--- config.mk ---
export PLATFORM = asap7
export DESIGN_NAME = lamp_counter_ctrl
export DESIGN_NICKNAME = d
export VERILOG_FILES = /design/src/rtl/lamp_counter_pkg.sv /design/src/rtl/tick_prescaler.sv /design/src/rtl/lamp_counter_ctrl.sv
export SDC_FILE = /design/constraint.sdc
export NUM_CORES = 1
export LEC_CHECK = 0
export BUFFER_PORTS_ARGS = -buffer_cell BUFx2_ASAP7_75t_R
export CAP_MARGIN = 20
export CORE_ASPECT_RATIO = 2
export CORE_MARGIN = 1.2
export CORE_UTILIZATION = 50
export CORNER = BC
export CTS_CLUSTER_SIZE = 8
export DETAILED_ROUTE_END_ITERATION = 12
export PLACE_DENSITY = 0.71
export SETUP_SLACK_MARGIN = 40.0
export SLEW_MARGIN = 20
export SYNTH_ARGS = -nofsm -noshare
export SYNTH_HDL_FRONTEND = slang
export SYNTH_SLANG_ARGS = --single-unit
--- constraint.sdc ---
# times in ps, capacitances in fF
create_clock -name clk -period 606 [get_ports clk]
set_input_delay 60.6 -clock clk [delete_from_list [all_inputs] [get_ports clk]]
set_output_delay 60.6 -clock clk [all_outputs]
set_load 1 [all_outputs]
--- src/rtl/lamp_counter_pkg.sv ---
// Shared types for the lamp counter: count mode and bounce direction.
package lamp_counter_pkg;

    // Count mode as presented on the mode port.
    typedef enum logic [1:0] {
        UP     = 2'd0,
        DOWN   = 2'd1,
        BOUNCE = 2'd2,
        HOLD   = 2'd3
    } mode_t;

    // Travel direction, meaningful in BOUNCE mode and reset to up by load/reset.
    typedef enum logic {
        UP_DIR   = 1'b0,
        DOWN_DIR = 1'b1
    } dir_t;

endpackage

--- src/rtl/tick_prescaler.sv ---
// Prescaler producing a one-cycle tick enable every DIV enabled clk cycles.
// Ports: clk, rst_n (async active-low), en (run enable), clr (sync clear,
//        wins over en), tick (high while count==DIV-1 and en=1).
module tick_prescaler #(
    parameter int unsigned DIV = 8388608
) (
    input  logic clk,
    input  logic rst_n,
    input  logic en,
    input  logic clr,
    output logic tick
);

    localparam int unsigned PW = (DIV > 1) ? $clog2(DIV) : 1;
    localparam logic [PW-1:0] LAST = PW'(DIV - 1);

    logic [PW-1:0] cnt;

    // Gated by rst_n so tick drops immediately on reset even when DIV=1.
    assign tick = rst_n && en && (cnt == LAST);

    // Free-running modulo-DIV count, frozen while en=0.
    always_ff @(posedge clk or negedge rst_n) begin
        if (!rst_n) begin
            cnt <= '0;
        end else if (clr) begin
            cnt <= '0;
        end else if (en) begin
            cnt <= (cnt == LAST) ? '0 : cnt + PW'(1);
        end
    end

endmodule

--- src/rtl/lamp_counter_ctrl.sv ---
// Lamp counter with prescaler, programmable modulus, up/down/bounce/hold
// modes, synchronous load and a registered wrap pulse.
// Ports: clk, rst_n (async active-low), en (run enable), mode (mode_t),
//        top_val (range 0..top_val), load/load_val (sync load, clamped to
//        top_val), lamps (registered count), tick (prescaler terminal
//        pulse), wrap (one-cycle pulse on range-end event).
module lamp_counter_ctrl
    import lamp_counter_pkg::*;
#(
    parameter int unsigned WIDTH = 8,
    parameter int unsigned DIV   = 8388608
) (
    input  logic             clk,
    input  logic             rst_n,
    input  logic             en,
    input  logic [1:0]       mode,
    input  logic [WIDTH-1:0] top_val,
    input  logic             load,
    input  logic [WIDTH-1:0] load_val,
    output logic [WIDTH-1:0] lamps,
    output logic             tick,
    output logic             wrap
);

    dir_t             dir;
    dir_t             dir_nxt;
    logic [WIDTH-1:0] lamps_nxt;
    logic             wrap_nxt;

    // Load restarts the tick spacing so the next step is DIV enabled cycles out.
    tick_prescaler #(
        .DIV (DIV)
    ) u_prescaler (
        .clk   (clk),
        .rst_n (rst_n),
        .en    (en),
        .clr   (load),
        .tick  (tick)
    );

    // Counter state register.
    always_ff @(posedge clk or negedge rst_n) begin
        if (!rst_n) begin
            lamps <= '0;
            dir   <= UP_DIR;
            wrap  <= 1'b0;
        end else begin
            lamps <= lamps_nxt;
            dir   <= dir_nxt;
            wrap  <= wrap_nxt;
        end
    end

    // Next-state: load beats tick; tick already includes en.
    always_comb begin
        lamps_nxt = lamps;
        dir_nxt   = dir;
        wrap_nxt  = 1'b0;

        if (load) begin
            lamps_nxt = (load_val > top_val) ? top_val : load_val;
            dir_nxt   = UP_DIR;
        end else if (tick) begin
            case (mode_t'(mode))
                UP: begin
                    // >= so a lowered top_val still wraps on the next tick.
                    if (lamps >= top_val) begin
                        lamps_nxt = '0;
                        wrap_nxt  = 1'b1;
                    end else begin
                        lamps_nxt = lamps + WIDTH'(1);
                    end
                end
                DOWN: begin
                    if (lamps == '0) begin
                        lamps_nxt = top_val;
                        wrap_nxt  = 1'b1;
                    end else begin
                        lamps_nxt = lamps - WIDTH'(1);
                    end
                end
                BOUNCE: begin
                    if (top_val == '0) begin
                        // Degenerate range: pin at 0, every tick is an end event.
                        lamps_nxt = '0;
                        wrap_nxt  = 1'b1;
                    end else if (dir == UP_DIR && lamps >= top_val) begin
                        lamps_nxt = top_val - WIDTH'(1);
                        dir_nxt   = DOWN_DIR;
                        wrap_nxt  = 1'b1;
                    end else if (dir == DOWN_DIR && lamps == '0) begin
                        lamps_nxt = WIDTH'(1);
                        dir_nxt   = UP_DIR;
                        wrap_nxt  = 1'b1;
                    end else if (dir == UP_DIR) begin
                        lamps_nxt = lamps + WIDTH'(1);
                    end else begin
                        lamps_nxt = lamps - WIDTH'(1);
                    end
                end
                HOLD: begin
                    lamps_nxt = lamps;
                end
                default: begin
                    lamps_nxt = lamps;
                end
            endcase
        end
    end

endmodule

==> results.tsv, run 1 <==
metric	value	unit
final_util	0.579	
wl_m2	291	µm
hold_path.class	in -> async	
fin_ws	294	ps
portBuffers	31	
post-cts-setup-buffer-count	0	
synth_top_cell_by_area	DFFASRHQNx1	
post-route-min-period	312	ps
cp_slowest_cell	DFFASRHQNx1	
ys_ff_latch	33	
maxSlewViolCount	0	
synth_area	45.1	µm²
clk_latency	41	ps
die_w	9.12	µm
crit_required	545	ps
netlist_instances	348	
gr-total-overflow	0	
num_rows	49	
htree_levels	2	
multi_input_area	29.8	µm²
cts_root_buffer	BUFx4	
fin_nets	418	
fillers	516	
drt-total-wl	999	µm
cts_tree	done	
clk_path_buf_depth	2	
synth-main-ff-cell	DFFASRHQNx1	
tightest_slew	129	ps
layout.area.seq	12.5	µm²
period_share	0.515	
post_cts_resized	0	
arrival	252	ps
grt_pass1_wl	1.57	mm
die_h	15.8	µm
firstDrtPassIters	4	
pin_count	32	
rsz0062_at_grt	false	
dieArea	144	µm²
drive_gt1_frac	0.353	
drt-vias-per-instance	6.99	
grt_usage	0.0876	
post-dp-hpwl	785	µm
diodes	0	
grt_pass1_vias	3284	
max_cap_viol_count	0	
slowest_delay	50	ps
powerDensity	4960	mW/mm²
crit_family	simple AND/OR/NAND/NOR gates	
slew_headroom	0.597	
vias	3460	
clock.fmax	3.20	GHz
status	finished, final reports clean	
drt-wirelength-per-cell	2.02	µm
core_area	87.9	µm²
leakage	26.0	nW
hold_buffers	0	
path_max_fanout	5	
yosysMostFrequentCell	DFFASRHQNx1	
crit_buf_inv	1	
finClkSkew	2.35	ps
cts_buffers	5	
ant_nets	0	
crit_chain	OR2x6 -> OR5x1 -> OR4x1 -> OR3x1 -> NOR2x1 -> BUFx2	
finalHoldViolCount	0	
synth_top_area_frac	0.277	
drc	0	
area_growth	12.7	%
dr_wl_m3	592	µm
setup_viol	0	
drt_iter0_drc	86	
critPathLaunchType	flip-flop	
endpoint_kind	output pin	
synth_seq_area_share	0.277	
path_class	reg -> out	
initial_core_util	0.513	
gp_congestion	0.532	
path_clk_slew	16	ps
tns	0	ps
netlist_top_cells_area	DFFASRHQNx1 (28%), XNOR2x2 (8.5%), AND2x2 (4.8%)	
wl_m4	77	µm
synthTopCellsByCount	DFFASRHQNx1 (33), INVx1 (26), AND2x2 (25), XNOR2x2 (24)	
synth_cell_types	35	
cts.sinks	33	
async_flop_share	1.00	
yosys_warnings	1	
grt_max_degree	35	
avgSynthCellArea	0.130	µm²
pre_cts_slack	299	ps
irDropWorstVdd	1.05	mV
[layout make-up]
type | instances | area share
Multi-Input combinational cell | 266 | 0.586
Sequential cell | 33 | 0.246
Tap cell | 98 | 0.0562
Timing Repair Buffer | 31 | 0.0445
Tie cell | 33 | 0.0284
Inverter | 26 | 0.0224
Clock buffer | 7 | 0.0149
Clock inverter | 1 | 0.00143
[final timing paths]
kind	startpoint	to	slack (ps)	cells past startpoint
worst min-delay path	rst_n	u_prescaler.cnt[6]	36	1
max in group asynchronous	rst_n	u_prescaler.cnt[15]	545	1
min in group clk	load	dir	40	2
worst max-delay path	u_prescaler.cnt[0]	tick	294	6
worst max register to register	u_prescaler.cnt[0]	dir	314	7
worst min register to register	u_prescaler.cnt[4]	u_prescaler.cnt[4]	52	2
[power breakdown]
group / internal (mW) / switching (mW) / leakage, nW
logic: 0.0663 / 0.0569 / 21.9
clock network: 0.0301 / 0.0286 / 0.625
registers: 0.0570 / 0.0134 / 3.44
[stage by stage]
step / total power [mW] / cells / hold slack (ps) / area (µm²)
after detailed placement: 0.194 / 487 / 51.3 / 50.0
after floorplan: 0.176 / 380 / 43.7 / 46.5
after global placement: 0.193 / 487 / 50.4 / 50.0
after global routing: 0.260 / 495 / 36.3 / 50.8
final: 0.252 / 495 / 36.4 / 50.8
after CTS: 0.252 / 495 / 37.8 / 50.8
[metal layers]
layer / vias up / part of all wire / GRT usage
M7: - / 0 / 0
M6: 0 / 0 / 0
M5: 0 / 0.037 / 0.0319
M4: 29 / 0.077 / 0.0162
M3: 206 / 0.59 / 0.213
M2: 1905 / 0.29 / 0.155
M1: 1320 / - / -
[worst register-to-register path: cells and delay by family (launching register included)]
| kind | cells | stage delay, ps |
|---|---|---|
| compound gates | 1 | 9 |
| simple gates | 6 | 219 |
| flops | 1 | 50 |
[state kept, by name, summed over array words and instances, names as in the netlist]
| name | count |
|---|---|
| wrap | 1 |
| lamps | 8 |
| u_prescaler.cnt | 23 |
| dir | 1 |
[cell usage in the layout (no fill, tap or decap), types with 11 or more instances in the layout]
master,instances
OA21x2,15
OAI21x1,13
AND2x2,25
DFFASRHQNx1,33
OR4x1,12
AO21x1,22
NAND2x1,15
BUFx2,32
OR3x1,20
XNOR2x2,24
NOR2x1,11
INVx1,26
AND3x1,22
AO22x1,13
TIEHIx1,33
[cell families (layout without fill, tap and decap cells)]
| group | after synthesis | count (layout) | share of synthesized area |
|---|---|---|---|
| AO/OA/AOI/OAI | 102 | 102 | 0.269 |
| XOR/XNOR | 33 | 33 | 0.117 |
| adder cells (fa/ha/maj) | 3 | 3 | 0.00873 |
| buffers and inverters | 48 | 65 | 0.0608 |
| flip-flops | 33 | 33 | 0.277 |
| other | 1 | 33 | 0.000970 |
| AND/OR/NAND/NOR | 128 | 128 | 0.265 |
Power figures use the tool's default switching activity.
==> run 2, diff against run 1 <==
Settings changed: PLACE_DENSITY 0.71 to 0.73.
Clock period 606 ps to 270 ps, I/O delays scaled along.
==> run 2 against run 1 <==
- cell count grew 13%
- first-iteration DRC count decreased by 30%
- die area unchanged
- count of clock-buffer cells in the layout up 1
- critical path depth increased by 1
- clock skew rose by 0.15 ps
- wire length is 9.5% higher
- total power increased to 2.6 times the previous value
- final area is 13% higher
- non-clock buffer count up 63
- sequential power up 97%
==> results.tsv, run 2 (synthesis gave the netlist of run 1 again) <==
metric	value	unit	change
crit_end	tick		
dieArea	144	µm²	unchanged
slew_headroom	0.751		+0.154
largest_reg_flops	23		unchanged
pin_count	32		unchanged
post-dp-hpwl	822	µm	+4.7%
hold_path.class	in -> async		
maxSlewViolCount	0		unchanged
crit_required	243	ps	-302 ps
path_clk_slew	16	ps	about the same
cts_root_buffer	BUFx4		
max_cap_viol_count	0		unchanged
critPathLaunch	u_prescaler.cnt[1]		
drt-vias-per-instance	6.74		-3.6%
gr-total-overflow	0		unchanged
hold_ws	6.44	ps	-30.0 ps
die_w	9.12	µm	unchanged
drive_gt1_frac	0.463		+0.110
clk_latency	41	ps	about the same
finalHoldViolCount	0		unchanged
finClkSkew	2.50	ps	+0.151 ps
firstDrtPassIters	4		unchanged
crit_chain	OR2x6 -> OR5x1 -> BUFx3 -> OR4x1 -> OR3x1 -> NOR2x1 -> BUFx2		
vias	3759		+8.6%
drt-total-wl	1.09	mm	+9.5%
arrival	235	ps	-17 ps
endpoint_kind	output pin		
drt_iter0_drc	60		-30%
tightest_slew	79.5	ps	-49.4 ps
use_m4	0.0204		+0.00413
gp_congestion	0.557		+4.6%
ant_nets	0		unchanged
grt_pass1_wl	1.71	mm	+8.9%
diodes	0		unchanged
slowest_delay	47	ps	-3 ps
clock.fmax	3.82	GHz	
grtUsagem2	0.165		+0.0101
grt_usage	0.0944		+0.00681
r2r_end	dir		
hold_buffers	0		unchanged
layout.area.seq	12.5	µm²	unchanged
fillers	483		-6.4%
critPathLaunchType	flip-flop		
rrSetupSlack	19	ps	-295 ps
fin_area	57.5	µm²	+13%
leakage	34.2	nW	+32%
cp_slowest_cell	DFFASRHQNx1		
powerDensity	11400	mW/mm²	+130%
tns	0	ps	unchanged
setup_viol	0		unchanged
core_area	87.9	µm²	unchanged
crit_buf_inv	2		+1
crit_family	simple AND/OR/NAND/NOR gates		
htree_levels	2		unchanged
fin_nets	481		+15%
post-route-min-period	262	ps	
grt_max_degree	34		-2.9%
largest_registers	u_prescaler.cnt x23, lamps x8		
irDropWorstVdd	3.47	mV	+230%
placed_area	52.3	µm²	+4.6%
clk_path_buf_depth	2		unchanged
rsz0062_at_grt	true		
cp_num_cells	7		+1
path_max_fanout	2		-3
initial_core_util	0.513		unchanged
cts_tree	done		
path_class	reg -> out		
cts.sinks	33		unchanged
reg2reg_from	u_prescaler.cnt[1]		
regMostFlops	u_prescaler.cnt		
grt_pass1_vias	3603		+9.7%
drt-wirelength-per-cell	1.96	µm	-2.9%
final_cell_mix	BUFx3 (57), DFFASRHQNx1 (33), TIEHIx1 (33)		
m3_usage	0.230		+0.0168
status	finished, final reports clean		
r2r_cells	7		unchanged
period_share	0.970		
final_util	0.655		+0.0763
area_growth	27.6	%	
multi_input_area	30.5	µm²	+2.2%
layout_commonest_cell	BUFx3		
drc	0		unchanged
die_h	15.8	µm	unchanged
busiest_layer	M3		
p_total	0.655	mW	+160%
cts_buffers	5		unchanged
num_rows	49		unchanged
portBuffers	31		unchanged
run 2: cell count changes in the layout (fill, tap and decap cells not counted), sizes merged:
cell,change
BUF,+64
INV,-1
run 2: layout make-up:
cell class | count | area share
multi-input cells | 266 | 0.529
flip-flops and latches | 33 | 0.217
repair buffers | 94 | 0.141
well taps | 98 | 0.0497
tie cells | 33 | 0.0251
inverters | 26 | 0.0198
clock buffers | 8 | 0.0182
run 2: what timing repair did:
item,CTS,global route
gates cloned,0,0
resized for setup,5,13
pin swaps,21,22
endpoints found under the setup margin,14,15
setup buffers,19,20
run 2: worst min-delay path by stage:
stage                      from            endpoint  slack, ps  depth (start not counted)
final                     rst_n  u_prescaler.cnt[2]          6                          2
after global routing      rst_n  u_prescaler.cnt[2]          7                          2
after CTS                  load                 dir          5                          2
after detailed placement   load                 dir         51                          2
after floorplan           rst_n                 dir         10                          0
after global placement     load                 dir         50                          2
run 2: power by group:
part / internal, mW / leakage (nW) / switching (mW) / total (mW)
clock: 0.0987 / 0.881 / 0.0660 / 0.165
sequential: 0.128 / 3.44 / 0.0109 / 0.139
combinational: 0.190 / 29.9 / 0.161 / 0.351
run 2: through the flow:
stage                     cells  setup slack, ps
after floorplan             380             3.26
final                       558             8.15
after detailed placement    511             10.5
after global placement      511             12.4
after global routing        558             2.76
after CTS                   538             7.10
run 2: per-layer routing:
metal / share of wire / routed length [µm]
M4: 0.071 / 78
M3: 0.60 / 661
M2: 0.29 / 313
M5: 0.037 / 40
M7: 0 / 0
M6: 0 / 0
run 2: worst reg2reg max path: cells and delay by family, from the launching register on:
kind	cells	stage delay, ps
DFF	1	47
AOI/OAI and AO/OA	1	9
and+or+nand+nor	6	182
